--- config.mk ---
export PLATFORM = ihp-sg13g2
export DESIGN_NAME = europa_sd_dac_flat
export DESIGN_NICKNAME = d
export VERILOG_FILES = /design/src/rtl/europa_audio_pkg.sv /design/src/rtl/europa_sd_dac_if.sv /design/src/rtl/europa_sync_fifo.sv /design/src/rtl/europa_sd_dac.sv /design/src/flat_wrapper.sv
export SDC_FILE = /design/constraint.sdc
export NUM_CORES = 1
export LEC_CHECK = 0
export BUFFER_PORTS_ARGS = -buffer_cell sg13g2_buf_2
export CAP_MARGIN = 20
export CORE_ASPECT_RATIO = 2
export CORE_MARGIN = 22
export CORE_UTILIZATION = 40
export CTS_CLUSTER_DIAMETER = 150
export DETAILED_ROUTE_END_ITERATION = 16
export PLACE_DENSITY = 0.55
export SLEW_MARGIN = 20
export SYNTH_ARGS = -nofsm -noshare
export SYNTH_HDL_FRONTEND = slang
export SYNTH_SLANG_ARGS = --single-unit
--- constraint.sdc ---
create_clock -name clk -period 6 [get_ports clk]
set_clock_uncertainty 0.2 [all_clocks]
set_input_delay 0.6 -clock clk [delete_from_list [all_inputs] [get_ports clk]]
set_output_delay 0.6 -clock clk [all_outputs]
set_load 0.05 [all_outputs]
--- src/rtl/europa_audio_pkg.sv ---
// Shared definitions for the Europa audio path: sample width default and
// the sigma-delta DAC sequencer state codes.
package europa_audio_pkg;

    localparam int DATA_W_DEFAULT     = 16;
    localparam int SAMPLE_DIV_DEFAULT = 125;
    localparam int FIFO_DEPTH_DEFAULT = 4;

    typedef enum logic [1:0] {
        ST_IDLE   = 2'd0,
        ST_PRIME  = 2'd1,
        ST_RUN    = 2'd2,
        ST_STARVE = 2'd3
    } dac_state_e;

endpackage

--- src/rtl/europa_sd_dac_if.sv ---
// Sample stream handshake into the sigma-delta DAC: valid/ready with a
// signed sample word.
interface europa_sd_dac_if #(
    parameter int DATA_W = 16
) ();

    logic                     s_valid;
    logic signed [DATA_W-1:0] s_data;
    logic                     s_ready;

    modport master (output s_valid, output s_data, input s_ready);
    modport slave  (input s_valid, input s_data, output s_ready);

endinterface

--- src/rtl/europa_sync_fifo.sv ---
// Small first-word-fall-through FIFO: head word visible on pop_data while
// not empty, pop strobe advances it, flush empties it in one cycle.
module europa_sync_fifo #(
    parameter int WIDTH = 16,
    parameter int DEPTH = 4
) (
    input  logic                     clk,
    input  logic                     rst_n,
    input  logic                     flush,
    input  logic                     push_valid,
    output logic                     push_ready,
    input  logic [WIDTH-1:0]         push_data,
    input  logic                     pop,
    output logic [WIDTH-1:0]         pop_data,
    output logic [$clog2(DEPTH):0]   count,
    output logic                     empty
);

    localparam int AW = $clog2(DEPTH);

    logic [WIDTH-1:0] mem_q [DEPTH];
    logic [AW-1:0]    wr_ptr_q;
    logic [AW-1:0]    rd_ptr_q;
    logic [AW:0]      count_q;
    logic             full;
    logic             do_push;
    logic             do_pop;

    assign full       = (count_q == (AW+1)'(DEPTH));
    assign empty      = (count_q == '0);
    // Refusing pushes while flushing keeps the handshake honest on that cycle.
    assign push_ready = ~full & ~flush;
    assign do_push    = push_valid & push_ready;
    assign do_pop     = pop & ~empty;
    assign pop_data   = mem_q[rd_ptr_q];
    assign count      = count_q;

    always_ff @(posedge clk) begin
        if (do_push) begin
            mem_q[wr_ptr_q] <= push_data;
        end
    end

    always_ff @(posedge clk or negedge rst_n) begin
        if (!rst_n) begin
            wr_ptr_q <= '0;
            rd_ptr_q <= '0;
            count_q  <= '0;
        end else if (flush) begin
            wr_ptr_q <= '0;
            rd_ptr_q <= '0;
            count_q  <= '0;
        end else begin
            if (do_push) begin
                wr_ptr_q <= wr_ptr_q + AW'(1);
            end
            if (do_pop) begin
                rd_ptr_q <= rd_ptr_q + AW'(1);
            end
            if (do_push && !do_pop) begin
                count_q <= count_q + (AW+1)'(1);
            end else if (do_pop && !do_push) begin
                count_q <= count_q - (AW+1)'(1);
            end
        end
    end

endmodule

--- src/rtl/europa_sd_dac.sv ---
// First-order sigma-delta audio DAC: buffered sample stream, sample-rate
// sequencer with underrun detection, and a 1-bit density modulator.
module europa_sd_dac
    import europa_audio_pkg::*;
#(
    parameter int DATA_W     = DATA_W_DEFAULT,
    parameter int SAMPLE_DIV = SAMPLE_DIV_DEFAULT,
    parameter int FIFO_DEPTH = FIFO_DEPTH_DEFAULT
) (
    input  logic             clk,
    input  logic             rst_n,
    input  logic             enable,
    input  logic             clr_underrun,
    europa_sd_dac_if.slave   s,
    output logic             dac_out,
    output logic             underrun,
    output logic [1:0]       state_o
);

    localparam int TICK_W = $clog2(SAMPLE_DIV);
    localparam int OCC_W  = $clog2(FIFO_DEPTH) + 1;
    localparam logic [DATA_W-1:0] MIDSCALE = {1'b1, {(DATA_W-1){1'b0}}};

    dac_state_e        state_q;
    logic [DATA_W-1:0] cur_sample_q;
    logic              underrun_q;
    logic [TICK_W-1:0] tick_cnt_q;
    logic [DATA_W-1:0] acc_q;
    logic              dac_q;

    logic              tick;
    logic              flush;
    logic              fifo_pop;
    logic              fifo_empty;
    logic [OCC_W-1:0]  fifo_count;
    logic [DATA_W-1:0] fifo_head;
    logic              playing;
    logic              underrun_set;
    logic [DATA_W-1:0] mod_u;
    logic [DATA_W:0]   mod_sum;

    assign tick    = enable && (tick_cnt_q == TICK_W'(SAMPLE_DIV - 1));
    assign flush   = ~enable && (state_q != ST_IDLE);
    assign playing = (state_q == ST_RUN) || (state_q == ST_STARVE);

    // PRIME waits for two buffered samples so the first RUN period has slack.
    assign fifo_pop = tick && (((state_q == ST_PRIME) && (fifo_count >= OCC_W'(2)))
                               || (playing && !fifo_empty));
    assign underrun_set = tick && playing && fifo_empty;

    europa_sync_fifo #(
        .WIDTH (DATA_W),
        .DEPTH (FIFO_DEPTH)
    ) u_fifo (
        .clk        (clk),
        .rst_n      (rst_n),
        .flush      (flush),
        .push_valid (s.s_valid),
        .push_ready (s.s_ready),
        .push_data  (s.s_data),
        .pop        (fifo_pop),
        .pop_data   (fifo_head),
        .count      (fifo_count),
        .empty      (fifo_empty)
    );

    always_ff @(posedge clk or negedge rst_n) begin
        if (!rst_n) begin
            tick_cnt_q <= '0;
        end else if (!enable || tick) begin
            tick_cnt_q <= '0;
        end else begin
            tick_cnt_q <= tick_cnt_q + TICK_W'(1);
        end
    end

    always_ff @(posedge clk or negedge rst_n) begin
        if (!rst_n) begin
            state_q      <= ST_IDLE;
            cur_sample_q <= '0;
            underrun_q   <= 1'b0;
        end else begin
            // A fresh underrun outranks a clear arriving in the same cycle.
            if (underrun_set) begin
                underrun_q <= 1'b1;
            end else if (clr_underrun) begin
                underrun_q <= 1'b0;
            end

            if (!enable) begin
                state_q      <= ST_IDLE;
                cur_sample_q <= '0;
            end else begin
                if (fifo_pop) begin
                    cur_sample_q <= fifo_head;
                end
                case (state_q)
                    ST_IDLE:   state_q <= ST_PRIME;
                    ST_PRIME:  if (fifo_pop) state_q <= ST_RUN;
                    ST_RUN:    if (underrun_set) state_q <= ST_STARVE;
                    ST_STARVE: if (fifo_pop) state_q <= ST_RUN;
                    default:   state_q <= ST_IDLE;
                endcase
            end
        end
    end

    // Offset binary: flipping the sign bit maps -full..+full onto 0..2^N-1.
    assign mod_u   = (state_q == ST_IDLE) ? MIDSCALE
                                          : {~cur_sample_q[DATA_W-1], cur_sample_q[DATA_W-2:0]};
    assign mod_sum = {1'b0, acc_q} + {1'b0, mod_u};

    always_ff @(posedge clk or negedge rst_n) begin
        if (!rst_n) begin
            acc_q <= '0;
            dac_q <= 1'b0;
        end else begin
            acc_q <= mod_sum[DATA_W-1:0];
            dac_q <= mod_sum[DATA_W];
        end
    end

    assign dac_out  = dac_q;
    assign underrun = underrun_q;
    assign state_o  = state_q;

endmodule
--- src/flat_wrapper.sv ---
// flat-port wrapper written by rule: the top's interface ports become plain ports
module europa_sd_dac_flat import europa_audio_pkg::*;
#(
    parameter int DATA_W     = DATA_W_DEFAULT,
    parameter int SAMPLE_DIV = SAMPLE_DIV_DEFAULT,
    parameter int FIFO_DEPTH = FIFO_DEPTH_DEFAULT
)
  (clk, rst_n, enable, clr_underrun, dac_out, underrun, state_o, s_s_valid, s_s_data, s_s_ready);
  europa_sd_dac_if #(.DATA_W(DATA_W)) s_i ();
  input  logic clk;
  input  logic rst_n;
  input  logic enable;
  input  logic clr_underrun;
  output logic dac_out;
  output logic underrun;
  output logic [1:0] state_o;
  input wire logic [$bits(s_i.s_valid)-1:0] s_s_valid;
  input wire logic [$bits(s_i.s_data)-1:0] s_s_data;
  output wire logic [$bits(s_i.s_ready)-1:0] s_s_ready;
  assign s_i.s_valid = s_s_valid;
  assign s_i.s_data = s_s_data;
  assign s_s_ready = s_i.s_ready;
  europa_sd_dac #(.DATA_W(DATA_W), .SAMPLE_DIV(SAMPLE_DIV), .FIFO_DEPTH(FIFO_DEPTH)) u_core (.clk(clk), .rst_n(rst_n), .enable(enable), .clr_underrun(clr_underrun), .s(s_i), .dac_out(dac_out), .underrun(underrun), .state_o(state_o));
endmodule
== After elaboration in Yosys (flattened, before gate mapping) ==
Memory sizes are Yosys's and may differ from the RTL's.
Index checks and enable logic that the tools add are counted.

* Bits in registers: 50
* Bits in writable memories: 64
* Memories kept: 1

* Equal/unequal tests: 8
* Add/subtract/negate cells: 6
* Mux-type cells: 19
* $lt $le $gt $ge: 1
* Reduce and logical (&&, ||, !) cells: 25
* Bitwise gates (word level): 8

{| class="wikitable"
|+ Memories
! name !! depth !! width !! rd ports !! clocked after Yosys merged registers in !! write ports !! RTL line !! text
|-
| u_core.u_fifo.mem_q || 4 || 16 || 1 || 0 || 1 || europa_sync_fifo.sv:21 || <nowiki>logic [WIDTH-1:0] mem_q [DEPTH];</nowiki>
|}

{| class="wikitable"
|+ Operators by type and width
! cell !! count
|-
| two-way mux 16 bit || 3
|-
| adder 16 x 16 -> 17 bit || 1
|-
| two-way mux 2 bit || 7
|-
| logical AND 1 bit || 9
|-
| two-way mux 3 bit || 3
|-
| nonzero test 2 bit || 4
|-
| adder 7 x 1 -> 7 bit (second input constant) || 1
|-
| equality test 7 bit (second input constant) || 1
|-
| two-way mux 7 bit || 1
|-
| != test 3 x 2 -> 1 bit (second input constant) || 2
|-
| one-hot mux 2 bit (3 select lines) || 1
|-
| NOT 1 bit || 5
|-
| adder 2 x 1 -> 2 bit (second input constant) || 2
|-
| equality test 2 bit (second input constant) || 2
|-
| logical NOT 1 bit || 4
|-
| two-way mux 1 bit || 4
|-
| adder 3 x 1 -> 3 bit (second input constant) || 1
|-
| AND 1 bit || 3
|-
| equality test 3 bit (second input constant) || 1
|-
| >= comparator 3 x 2 -> 1 bit (second input constant) || 1
|-
| logical NOT 3 bit || 1
|-
| logical OR 1 bit || 3
|-
| nonzero test 3 bit || 1
|-
| subtractor 3 x 1 -> 3 bit (second input constant) || 1
|-
| other kinds (5) || 5
|}

== Logic depth before layout (Yosys ltp) ==
Gate-level depths: netlist (run 1).

* Word-level depth: 10
* Gate-level depth with buffers: 15

== Modules after synthesis ==
A second synthesis (run 1) with hierarchy kept.

* Cells, all modules: 547
* Area total of the unflattened synthesis: 10,849.8 um^2

{| class="wikitable"
|+ Modules (own cells, without submodules)
! module !! instances !! cells each !! area each (um^2) !! sequential area each (um^2)
|-
| europa_sync_fifo || 1 || 213 || 5,969.4 || 3,478.2
|-
| europa_sd_dac || 1 || 334 || 4,880.4 || 2,106.5
|}

== Least setup slack after synthesis (run 1) ==
Ideal clock, no wire load.

* Kind: register to register
* Start: register u_core.state_q[1], in the netlist u_core.state_o[1]
* End: register u_core.acc_q[15]
* Path slack: 3.522 ns
* Library setup time: 0.118 ns
* Stages on the path, launching flop included: 16
* Arrival: 2.160 ns
* Data required time: 5.682 ns
* Cells stage by stage: dfrbpq_1 -> buf_4 -> or2_1 -> buf_8 -> and4_2 -> and2_1 -> a21oi_1 -> a221oi_1 -> nor3_1 -> o21ai_1 -> a21oi_1 -> o21ai_1 -> a221oi_1 -> buf_1 -> or4_1 -> and4_1

* Longest elaborated chain between the ends: 3

{| class="wikitable"
|+ RTL lines
! what !! RTL line !! text
|-
| start: declaration || europa_sd_dac.sv:24 || <nowiki>dac_state_e state_q;</nowiki>
|-
| start signal: assignment || europa_sd_dac.sv:79 || <nowiki>state_q <= ST_IDLE;</nowiki>
|-
| start signal: assignment || europa_sd_dac.sv:91 || <nowiki>state_q <= ST_IDLE;</nowiki>
|-
| start signal: assignment || europa_sd_dac.sv:98 || <nowiki>ST_IDLE: state_q <= ST_PRIME;</nowiki>
|-
| logical NOT 2 bit || europa_sd_dac.sv:109 || <nowiki>assign mod_u = (state_q == ST_IDLE) ? MIDSCALE</nowiki>
|-
| two-way mux 16 bit || europa_sd_dac.sv:109 ||
|-
| adder 16 x 16 -> 17 bit || europa_sd_dac.sv:111 || <nowiki>assign mod_sum = {1'b0, acc_q} + {1'b0, mod_u};</nowiki>
|-
| via u_core.mod_sum[15] || europa_sd_dac.sv:40 || <nowiki>logic [DATA_W:0] mod_sum;</nowiki>
|-
| end signal: assignment || europa_sd_dac.sv:118 || <nowiki>acc_q <= mod_sum[DATA_W-1:0];</nowiki>
|-
| end: declaration || europa_sd_dac.sv:28 || <nowiki>logic [DATA_W-1:0] acc_q;</nowiki>
|}

The timed path passes the listed nets, and every way through them passes these cells.
A chain may end at the register's enable or synchronous reset.

== Worst setup path in the final report (run 1) ==
* Start: register u_core.cur_sample_q[1]
* End: register u_core.acc_q[15]

* Longest elaborated chain between the ends: 2

{| class="wikitable"
|+ RTL lines
! what !! RTL line !! text
|-
| start: declaration || europa_sd_dac.sv:25 || <nowiki>logic [DATA_W-1:0] cur_sample_q;</nowiki>
|-
| start signal: assignment || europa_sd_dac.sv:95 || <nowiki>cur_sample_q <= fifo_head;</nowiki>
|-
| two-way mux 16 bit || europa_sd_dac.sv:109 ||
|-
| adder 16 x 16 -> 17 bit || europa_sd_dac.sv:111 ||
|-
| via u_core.mod_sum[15] || europa_sd_dac.sv:40 ||
|}

The timed path passes the listed nets, and every way through them passes these cells.

==> flow_metrics.env, run 1 <==
export IMPL_status="finished with violations"
export IMPL_violations="max-fanout violations"
export IMPL_cp_slowest_stage_delay_ps=390
export IMPL_cts_buffers=49
export IMPL_via_per_inst=6.06
export IMPL_syn_instance_count=562
export IMPL_wl_mm=18.0
export IMPL_area_growth_pct=18.1
export IMPL_synthTopCellsByCount="114 x dfrbpq_1, 65 x mux2_1, 48 x o21ai_1"
export IMPL_grt_use_total_pct=5.69
export IMPL_hp_start="u_core.acc_q[4]"
export IMPL_clock_path_buffers=3
export IMPL_h_tree_depth=5
export IMPL_rr_startpoint="u_core.cur_sample_q[1]"
export IMPL_finalHoldViolations=0
export IMPL_gp_congestion=0.490
export IMPL_worstPathRequired_ps=6040
export IMPL_drc=0
export IMPL_cts_tree="done"
export IMPL_period_share_pct=45.3
export IMPL_min_delay_path_class="register to register"
export IMPL_critPathCaptureType="register"
export IMPL_yosysMostFrequentCell="dfrbpq_1"
export IMPL_crit_path_max_fanout=7
export IMPL_cts_sinks=114
export IMPL_route_layer_metal2_wl_mm=10.7
export IMPL_sequentialPowerShare_pct=50.2
export IMPL_drt_pass1_iterations=4
export IMPL_fp_dieW_um=161
export IMPL_nFillCells=1556
export IMPL_peakVddDrop_mv=1.59
export IMPL_ys_seq_area_share_pct=51.0
export IMPL_cpMostUsedCell="a221oi_1"
export IMPL_routed_wl_metal4_um=637
export IMPL_grt_remaining_overflow=0
export IMPL_core_area_um2=26900
export IMPL_power_mw=2.83
export IMPL_die_h_um=278
export IMPL_rows=61
export IMPL_slew_headroom_pct=82.1
export IMPL_drt_iter0_markers=231
export IMPL_root_buffer="buf_8"
export IMPL_portBuffers=25
export IMPL_start_util_pct=40.7
export IMPL_tightest_slew_ps=448
export IMPL_critical_path_class="register to register"
export IMPL_path_cells="a221oi_1 -> nor3_1 -> or3_1 -> a221oi_1 -> a221oi_1 -> nor3_1 -> nand2b_1 -> a21o_1 -> o21ai_1 -> a221oi_1 -> or4_1 -> and4_1"
export IMPL_combPwrFrac_pct=10.9
export IMPL_grt_pass1_wl_mm=29.1
export IMPL_n_antenna_cell=0
export IMPL_hold_buffers=0
export IMPL_cts_resized=0
export IMPL_synth_seq_cells=114
export IMPL_worst_path_max_delay_cell="nor3_1"
export IMPL_cts_setup_buffers=0
export IMPL_die_area_um2=44800
export IMPL_ioPinCount=26
export IMPL_drive_above_1_share_pct=11.8
export IMPL_finalNonFillerCells=705
export IMPL_critPathBufInv=0
export IMPL_synth_cell_types=34
export IMPL_ys_warn_count=1
export IMPL_wl_metal3_mm=6.70
export IMPL_synthFlopType="dfrbpq_1"
export IMPL_fin_nets=714
export IMPL_synth_top_area_cell="dfrbpq_1"
export IMPL_synth_area_top_cells="dfrbpq_1 51%, mux2_1 11%, mux4_1 5.6%"
export IMPL_drv_cap=0
export IMPL_powerDensity_nw_per_um2=219
export IMPL_antenna_found_initial=0
export IMPL_drv_fanout=1
export IMPL_slew_viol_final=0
export IMPL_clk_latency_ps=360
export IMPL_leakage_nw=955
export IMPL_fin_crit_ps=2720
export IMPL_routed_via_count=4271
export IMPL_swShare_pct=17.7
export IMPL_p_int_mw=2.33
export IMPL_tns_ps=0
export IMPL_synth_area_per_cell_um2=19.5
export IMPL_yosysTopAreaCellShare_pct=51.0
export IMPL_final_antenna_net_count=0
export IMPL_clk_pin_slew_ps=20
export IMPL_startpoint="u_core.cur_sample_q[1]"
export IMPL_worstSetupStartpointType="register"
export IMPL_netlist_area_um2=11000
export IMPL_post_dp_hpwl_mm=13.3
export IMPL_rsz0062_at_grt="no"
export IMPL_grt_pass1_vias=4406
export IMPL_power_switching_mw=0.502
export IMPL_crit_family="simple AND/OR/NAND/NOR gates"
export IMPL_setup_viol=0
export IMPL_fmax_mhz=368
export IMPL_cp_arrival_ps=2760
export IMPL_tapCellCount=0
export IMPL_grt_max_degree=17
export IMPL_routedWlPerCell_um=25.6
export IMPL_dpl_cell_count=642
export IMPL_clkPwrFrac_pct=38.9
[per-layer routing]
| layer | part of all wire, % | global-route usage [%] |
|---|---|---|
| Metal2 | 59 | 16.2 |
| Metal5 | 0 | 0 |
| Metal4 | 3.5 | 0.0204 |
| Metal3 | 37 | 7.57 |
[cell type report]
type | instances | area, um2 | share of cell area (%)
flip-flops and latches | 114 | 5580 | 43.2
multi-input cells | 364 | 4600 | 35.6
clock buffers | 49 | 1500 | 11.6
repair buffers | 60 | 481 | 3.72
tie cells | 64 | 464 | 3.59
inverters | 40 | 221 | 1.71
clock inverters | 14 | 76.2 | 0.589
[through the flow]
step                util, %  setup WS [ps]  cell area (um2)  hold slack [ps]
floorplan                 -           3520            11400             66.9
global placement       42.2           3410            11400             78.8
detailed placement     42.2           3340            11400             81.6
CTS                    48.1           3310            12900             88.0
global route           48.1           3140            12900             96.0
finish                 48.1           3280            12900             83.8
[placed cells by master, fill, tap and decap left out, types with 5 or more instances in the layout]
cell type / count
mux2_1: 65
buf_2: 25
buf_1: 35
and2_1: 10
dfrbpq_1: 114
nor2_1: 44
tiehi: 64
nand2_1: 28
or2_1: 6
buf_8: 33
nand3_1: 27
mux4_1: 16
a22oi_1: 7
inv_1: 52
a221oi_1: 6
nor4_1: 5
a21oi_1: 23
buf_16: 16
nor3_1: 12
xor2_1: 6
o21ai_1: 48
xnor2_1: 31
[flip-flops by register name (all words and copies together), names as in the netlist]
register	cells
u_core.u_fifo.rd_ptr_q	2
u_core.u_fifo.mem_q	64
u_core.tick_cnt_q	7
u_core.acc_q	16
u_core.u_fifo.count	3
u_core.state_o	2
u_core.u_fifo.wr_ptr_q	2
u_core.dac_out	1
u_core.cur_sample_q	16
u_core.underrun	1
[power by group through the flow]
stage          Sequential [mW]  Clock [mW]  Combinational, mW
2_1_floorplan             1.39           0              0.262
3_3_place_gp              1.42           0              0.304
3_5_place_dp              1.43           0              0.308
4_1_cts                   1.43        1.12              0.312
5_1_grt                   1.44        1.16              0.341
6_report                  1.42        1.10              0.309
[logic make-up after synthesis]
| logic type | synth area share (%) |
|---|---|
| AOI/OAI and AO/OA | 7.85 |
| xor gates and xnor gates | 4.90 |
| buffers and inverters | 6.94 |
| DFF | 51.0 |
| muxes | 16.3 |
| other | 0.0663 |
| and+or+nand+nor | 12.9 |
[worst paths after layout]
path	slack, ps	cells after the start	end
max reg2reg	3280	12	u_core.acc_q[15]
max	3280	12	u_core.acc_q[15]
min in group asynchronous	270	1	u_core.cur_sample_q[3]
min	80	1	u_core.acc_q[4]
min reg2reg	80	1	u_core.acc_q[4]
max in group asynchronous	4600	4	u_core.tick_cnt_q[2]
No activity file was read; power rests on OpenSTA's default activity.
==> run 2: changes to the inputs <==
--- a/config.mk
+++ b/config.mk
@@ -5,6 +5,7 @@
 export SDC_FILE = /design/constraint.sdc
 export NUM_CORES = 1
 export LEC_CHECK = 0
+export ABC_AREA = 1
 export BUFFER_PORTS_ARGS = -buffer_cell sg13g2_buf_2
 export CAP_MARGIN = 20
 export CORE_ASPECT_RATIO = 2
@@ -12,7 +13,7 @@
 export CORE_UTILIZATION = 40
 export CTS_CLUSTER_DIAMETER = 150
 export DETAILED_ROUTE_END_ITERATION = 16
-export PLACE_DENSITY = 0.55
+export PLACE_DENSITY = 0.58
 export SLEW_MARGIN = 20
 export SYNTH_ARGS = -nofsm -noshare
 export SYNTH_HDL_FRONTEND = slang
==> constraint.sdc (replaced) <==
create_clock -name clk -period 2.17 [get_ports clk]
set_clock_uncertainty 0.2 [all_clocks]
set_input_delay 0.217 -clock clk [delete_from_list [all_inputs] [get_ports clk]]
set_output_delay 0.217 -clock clk [all_outputs]
set_load 0.05 [all_outputs]
==> flow_metrics.env, run 2 <==
export IMPL_synth_cell_types=25
export IMPL_synth_area_per_cell_um2=15.3
export IMPL_worst_path_max_delay_cell="dfrbpq_2"
export IMPL_power_mw=8.02
export IMPL_drc=0
export IMPL_synth_top_area_cell="dfrbpq_1"
export IMPL_violations="max-fanout violations"
export IMPL_path_cells="nor2_2 -> nor2b_2 -> xor2_1 -> nand2_2 -> nand3_1 -> nand3_1 -> nand2_2 -> nand3_1 -> nand3b_1 -> nand3_1 -> nand2_2 -> nand3_1 -> nand2_2 -> nand3_1 -> nand2_2 -> nand3_1 -> nor2b_1"
export IMPL_drt_iter0_markers=208
export IMPL_final_common_cell="nand2_1"
export IMPL_antenna_found_initial=0
export IMPL_peakVddDrop_mv=13.0
export IMPL_via_per_inst=5.54
export IMPL_clkPwrFrac_pct=38.1
export IMPL_fin_crit_ps=2120
export IMPL_fmax_mhz=472
export IMPL_fin_ws_ps=53.6
export IMPL_ys_warn_count=1
export IMPL_cts_sinks=114
export IMPL_clk_latency_ps=370
export IMPL_slew_headroom_pct=82.8
export IMPL_fp_dieW_um=155
export IMPL_start_util_pct=40.7
export IMPL_core_area_um2=24300
export IMPL_synth_seq_cells=114
export IMPL_finalHoldViolations=0
export IMPL_wl_mm=17.8
export IMPL_die_h_um=267
export IMPL_netlist_area_um2=9900
export IMPL_wl_metal3_mm=6.57
export IMPL_worstSetupStartpointType="register"
export IMPL_power_switching_mw=1.72
export IMPL_ioPinCount=26
export IMPL_cts_tree="done"
export IMPL_drt_pass1_iterations=4
export IMPL_synthFlopType="dfrbpq_1"
export IMPL_cts_buffers=49
export IMPL_yosysMostFrequentCell="nand2_1"
export IMPL_grt_pass1_vias=4692
export IMPL_critical_path_class="register to register"
export IMPL_tns_ps=0
export IMPL_drv_cap=0
export IMPL_drv_fanout=1
export IMPL_yosysTopAreaCellShare_pct=56.4
export IMPL_cpMostUsedCell="nand3_1"
export IMPL_rsz0062_at_grt="yes"
export IMPL_grt_use_total_pct=6.12
export IMPL_die_area_um2=41400
export IMPL_portBuffers=25
export IMPL_route_layer_metal2_wl_mm=10.7
export IMPL_leakage_nw=794
export IMPL_post_place_ws_ps=31.9
export IMPL_postLayoutCellArea_um2=12800
export IMPL_period_share_pct=97.5
export IMPL_reg2reg_slack_ps=50
export IMPL_p_int_mw=6.30
export IMPL_rows=58
export IMPL_grt_pass1_wl_mm=29.0
export IMPL_min_delay_path_class="register to register"
export IMPL_multi_input_area_um2=3680
export IMPL_final_cell_mix="128 x nand2_1, 112 x dfrbpq_1, 111 x o21ai_1"
export IMPL_setup_viol=0
export IMPL_final_antenna_net_count=0
export IMPL_top_layer_used="Metal4"
export IMPL_clock_path_buffers=3
export IMPL_h_tree_depth=5
export IMPL_cp_arrival_ps=2170
export IMPL_crit_path_max_fanout=6
export IMPL_reg_top3="u_core.u_fifo.mem_q (64), u_core.acc_q (16), u_core.cur_sample_q (16)"
export IMPL_cp_slowest_stage_delay_ps=180
export IMPL_ys_seq_area_share_pct=56.4
export IMPL_powerDensity_nw_per_um2=627
export IMPL_root_buffer="buf_8"
export IMPL_routedWlPerCell_um=20.9
export IMPL_sequentialPowerShare_pct=49.0
export IMPL_tapCellCount=0
export IMPL_grt_remaining_overflow=0
export IMPL_combPwrFrac_pct=12.8
export IMPL_drive_above_1_share_pct=11.9
export IMPL_worstPathRequired_ps=2220
export IMPL_largest_reg_flops=64
export IMPL_gp_congestion=0.480
export IMPL_top_register="u_core.u_fifo.mem_q"
export IMPL_synthTopCellsByCount="130 x nand2_1, 114 x dfrbpq_1, 111 x o21ai_1"
export IMPL_grt_max_degree=17
export IMPL_clk_pin_slew_ps=20
export IMPL_fin_nets=861
export IMPL_post_dp_hpwl_mm=13.2
export IMPL_synth_area_top_cells="dfrbpq_1 56%, o21ai_1 10%, nand2_1 9.5%"
export IMPL_tightest_slew_ps=432
export IMPL_nFillCells=1416
export IMPL_placed_area_um2=10800
export IMPL_routed_wl_metal4_um=539
export IMPL_seq_area_um2=5590
export IMPL_status="finished with violations"
export IMPL_slew_viol_final=0
export IMPL_n_antenna_cell=0
export IMPL_critPathCaptureType="register"
export IMPL_swShare_pct=21.4
export IMPL_routed_via_count=4718
export IMPL_area_growth_pct=29.1
export IMPL_syn_instance_count=646
==> run 2: cell families after synthesis <==
kind of cell           share of synthesized area, %
AND/OR/NAND/NOR                                19.7
AO/OA/AOI/OAI                                  16.0
flip-flops                                     56.4
buffers and inverters                          6.51
XOR/XNOR                                       1.32
other                                        0.0733
==> run 2: power groups by stage <==
| stage | Sequential [mW] | Clock (mW) | Combinational [mW] |
|---|---|---|---|
| 6_report | 3.93 | 3.06 | 1.03 |
| 3_5_place_dp | 3.95 | 0 | 0.998 |
| 4_1_cts | 3.93 | 3.09 | 1.03 |
| 2_1_floorplan | 3.92 | 0 | 0.681 |
| 5_1_grt | 3.98 | 3.21 | 1.19 |
| 3_3_place_gp | 3.94 | 0 | 0.963 |
==> run 2: through the flow <==
| step | utilization, % | hold WS, ps | instances |
|---|---|---|---|
| after floorplan | - | 46.3 | 709 |
| after global placement | 44.5 | 57.8 | 762 |
| after detailed placement | 44.5 | 63.5 | 762 |
| after CTS | 52.3 | 70.2 | 845 |
| after global routing | 52.6 | 80.2 | 852 |
| final | 52.6 | 67.1 | 852 |
==> run 2: final timing paths <==
check	from	end	cells past startpoint
max	u_core.state_o[1]	u_core.acc_q[14]	17
min	u_core.tick_cnt_q[0]	u_core.tick_cnt_q[0]	1
max reg2reg	u_core.state_o[1]	u_core.acc_q[14]	17
min reg2reg	u_core.tick_cnt_q[0]	u_core.tick_cnt_q[0]	1
max in group asynchronous	rst_n	u_core.cur_sample_q[14]	4
min in group asynchronous	rst_n	u_core.underrun	2
==> run 2: layer usage <==
metal   up-vias  global-route usage, %
Metal5        -                      0
Metal4        0                  0.184
Metal3       89                   8.24
Metal2     2093                   17.0
Metal1     2536                      -
==> run 2: area by class of cell <==
class | instances | area share [%]
multi-input combinational | 423 | 28.8
sequential | 114 | 43.7
timing repair buffer | 109 | 8.15
tie | 64 | 3.63
inverter | 79 | 3.38
clock inverter | 14 | 0.596
clock buffer | 49 | 11.8
==> run 2: worst max-delay path: cells and delay by family (launching register included) <==
family | cells | cell delay (ps)
DFF | 1 | 180
xor gates and xnor gates | 1 | 150
and+or+nand+nor | 16 | 1470
==> run 2: timing repair <==
action,CTS,global route
hold buffers,20,0
hold endpoints to repair,82,0
setup endpoints to repair,0,5
resized for setup,0,6
setup buffers,0,7
==> run 3: changes to the inputs <==
--- a/config.mk
+++ b/config.mk
@@ -6,14 +6,14 @@
 export NUM_CORES = 1
 export LEC_CHECK = 0
 export ABC_AREA = 1
-export BUFFER_PORTS_ARGS = -buffer_cell sg13g2_buf_2
 export CAP_MARGIN = 20
 export CORE_ASPECT_RATIO = 2
 export CORE_MARGIN = 22
 export CORE_UTILIZATION = 40
 export CTS_CLUSTER_DIAMETER = 150
 export DETAILED_ROUTE_END_ITERATION = 16
-export PLACE_DENSITY = 0.58
+export DONT_BUFFER_PORTS = 1
+export PLACE_DENSITY = 0.57
 export SLEW_MARGIN = 20
 export SYNTH_ARGS = -nofsm -noshare
 export SYNTH_HDL_FRONTEND = slang
==> flow_metrics.env, run 3 (synthesis gave the netlist of run 2 again) <==
export IMPL_wl_mm=17.4
export IMPL_cp_slowest_stage_delay_ps=180
export IMPL_violations="max-fanout violations"
export IMPL_via_per_inst=5.41
export IMPL_grt_remaining_overflow=0
export IMPL_drc=0
export IMPL_grt_use_total_pct=5.95
export IMPL_period_share_pct=97.2
export IMPL_tightest_slew_ps=411
export IMPL_worstSetupStartpointType="register"
export IMPL_routedWlPerCell_um=20.9
export IMPL_critPathCaptureType="register"
export IMPL_worst_path_max_delay_cell="dfrbpq_1"
export IMPL_leakage_nw=808
export IMPL_nFillCells=1417
export IMPL_whs_ps=86.2
export IMPL_slew_headroom_pct=83.6
export IMPL_finalHoldViolations=0
export IMPL_post_place_ws_ps=25.5
export IMPL_status="finished with violations"
export IMPL_fin_ws_ps=59.9
export IMPL_fp_dieW_um=155
export IMPL_reg_top3="u_core.u_fifo.mem_q (64), u_core.acc_q (16), u_core.cur_sample_q (16)"
export IMPL_n_antenna_cell=0
export IMPL_final_cell_mix="128 x nand2_1, 113 x dfrbpq_1, 111 x o21ai_1"
export IMPL_tapCellCount=0
export IMPL_drt_pass1_iterations=4
export IMPL_fin_nets=840
export IMPL_start_util_pct=40.7
export IMPL_clock_path_buffers=3
export IMPL_grt_pass1_vias=4695
export IMPL_drive_above_1_share_pct=8.78
export IMPL_rsz0062_at_grt="yes"
export IMPL_cpMostUsedCell="nand3_1"
export IMPL_drv_fanout=1
export IMPL_ioPinCount=26
export IMPL_crit_path_max_fanout=6
export IMPL_cts_tree="done"
export IMPL_final_common_cell="nand2_1"
export IMPL_portBuffers=0
export IMPL_top_register="u_core.u_fifo.mem_q"
export IMPL_crit_family="simple AND/OR/NAND/NOR gates"
export IMPL_path_cells="nor2_2 -> nor2b_2 -> nand2_2 -> o21ai_1 -> nand2_2 -> nand3_1 -> nand3_1 -> nand2_2 -> nand3_1 -> nand3b_1 -> nand3_1 -> nand2_2 -> nand3_1 -> nand2_2 -> nand3_1 -> nand2_2 -> nand3_1 -> a21oi_1"
export IMPL_min_delay_path_class="register to register"
export IMPL_clk_pin_slew_ps=20
export IMPL_slew_viol_final=0
export IMPL_critical_path_class="register to register"
export IMPL_powerDensity_nw_per_um2=636
export IMPL_antenna_found_initial=0
export IMPL_largest_reg_flops=64
export IMPL_cts_buffers=49
export IMPL_drv_cap=0
export IMPL_rows=58
export IMPL_fmax_mhz=474
export IMPL_worstPathRequired_ps=2210
export IMPL_tns_ps=0
export IMPL_clk_latency_ps=360
export IMPL_final_antenna_net_count=0
export IMPL_setup_viol=0
export IMPL_routed_via_count=4495
export IMPL_core_area_um2=24300
export IMPL_area_growth_pct=26.9
export IMPL_cts_sinks=114
export IMPL_post_dp_hpwl_mm=12.5
export IMPL_drt_iter0_markers=173
export IMPL_grt_max_degree=51
export IMPL_cp_arrival_ps=2150
export IMPL_die_h_um=267
export IMPL_grt_pass1_wl_mm=28.6
export IMPL_power_mw=7.99
export IMPL_gp_congestion=0.480
export IMPL_die_area_um2=41400
export IMPL_h_tree_depth=5
export IMPL_root_buffer="buf_8"
export IMPL_critPathBufInv=0
export IMPL_peakVddDrop_mv=6.59
export IMPL_fin_crit_ps=2110
==> run 3: cell count changes in the layout (fill, tap and decap cells not counted), sizes merged <==
cell  delta
buf     -21
==> run 3: layout make-up <==
| cell class | count | area, um2 | share of cell area, % |
|---|---|---|---|
| clock inverters | 14 | 76.2 | 0.606 |
| flip-flops and latches | 114 | 5590 | 44.5 |
| tie cells | 64 | 464 | 3.70 |
| clock buffers | 49 | 1500 | 12.0 |
| multi-input cells | 423 | 3670 | 29.2 |
| repair buffers | 88 | 831 | 6.61 |
| inverters | 79 | 432 | 3.44 |
==> run 3: worst register-to-register path, delay by kind of cell (launching register included) <==
family          cells  stage delay (ps)
compound gates      2              240
simple gates       16             1370
flops               1              180
==> run 3: worst paths after layout <==
path,from,end,slack (ps),cells past startpoint
worst max-delay path,u_core.state_o[0],u_core.dac_out,60,18
worst min-delay path,u_core.tick_cnt_q[0],u_core.tick_cnt_q[0],90,1
worst max register to register,u_core.state_o[0],u_core.dac_out,60,18
worst min register to register,u_core.tick_cnt_q[0],u_core.tick_cnt_q[0],90,1
max in group asynchronous,rst_n,u_core.u_fifo.count[0],920,4
min in group asynchronous,rst_n,u_core.tick_cnt_q[6],280,2
==> run 3: where the power goes <==
group / internal, mW / switching (mW) / total, mW
registers: 3.72 / 0.213 / 3.93
logic: 0.369 / 0.649 / 1.02
clock network: 2.20 / 0.846 / 3.05
==> run 3: routing by layer <==
metal   wire (um)  global-route usage, %
Metal5          0                      0
Metal4        330                  0.119
Metal3       6570                   8.46
Metal2      10500                   16.0
==> run 3: metrics by stage <==
step           util (%)  area [um2]  instances
2_1_floorplan         -       10400        709
3_3_place_gp       43.2       10500        729
3_5_place_dp       43.2       10500        729
4_1_cts            51.1       12400        812
5_1_grt            51.7       12600        831
6_report           51.7       12600        831
==> run 3: timing repair <==
item	in CTS	in global routing
endpoints found under the hold margin	131	0
setup buffers	0	11
endpoints found under the setup margin	0	5
gates resized for setup	0	3
hold buffers	20	0
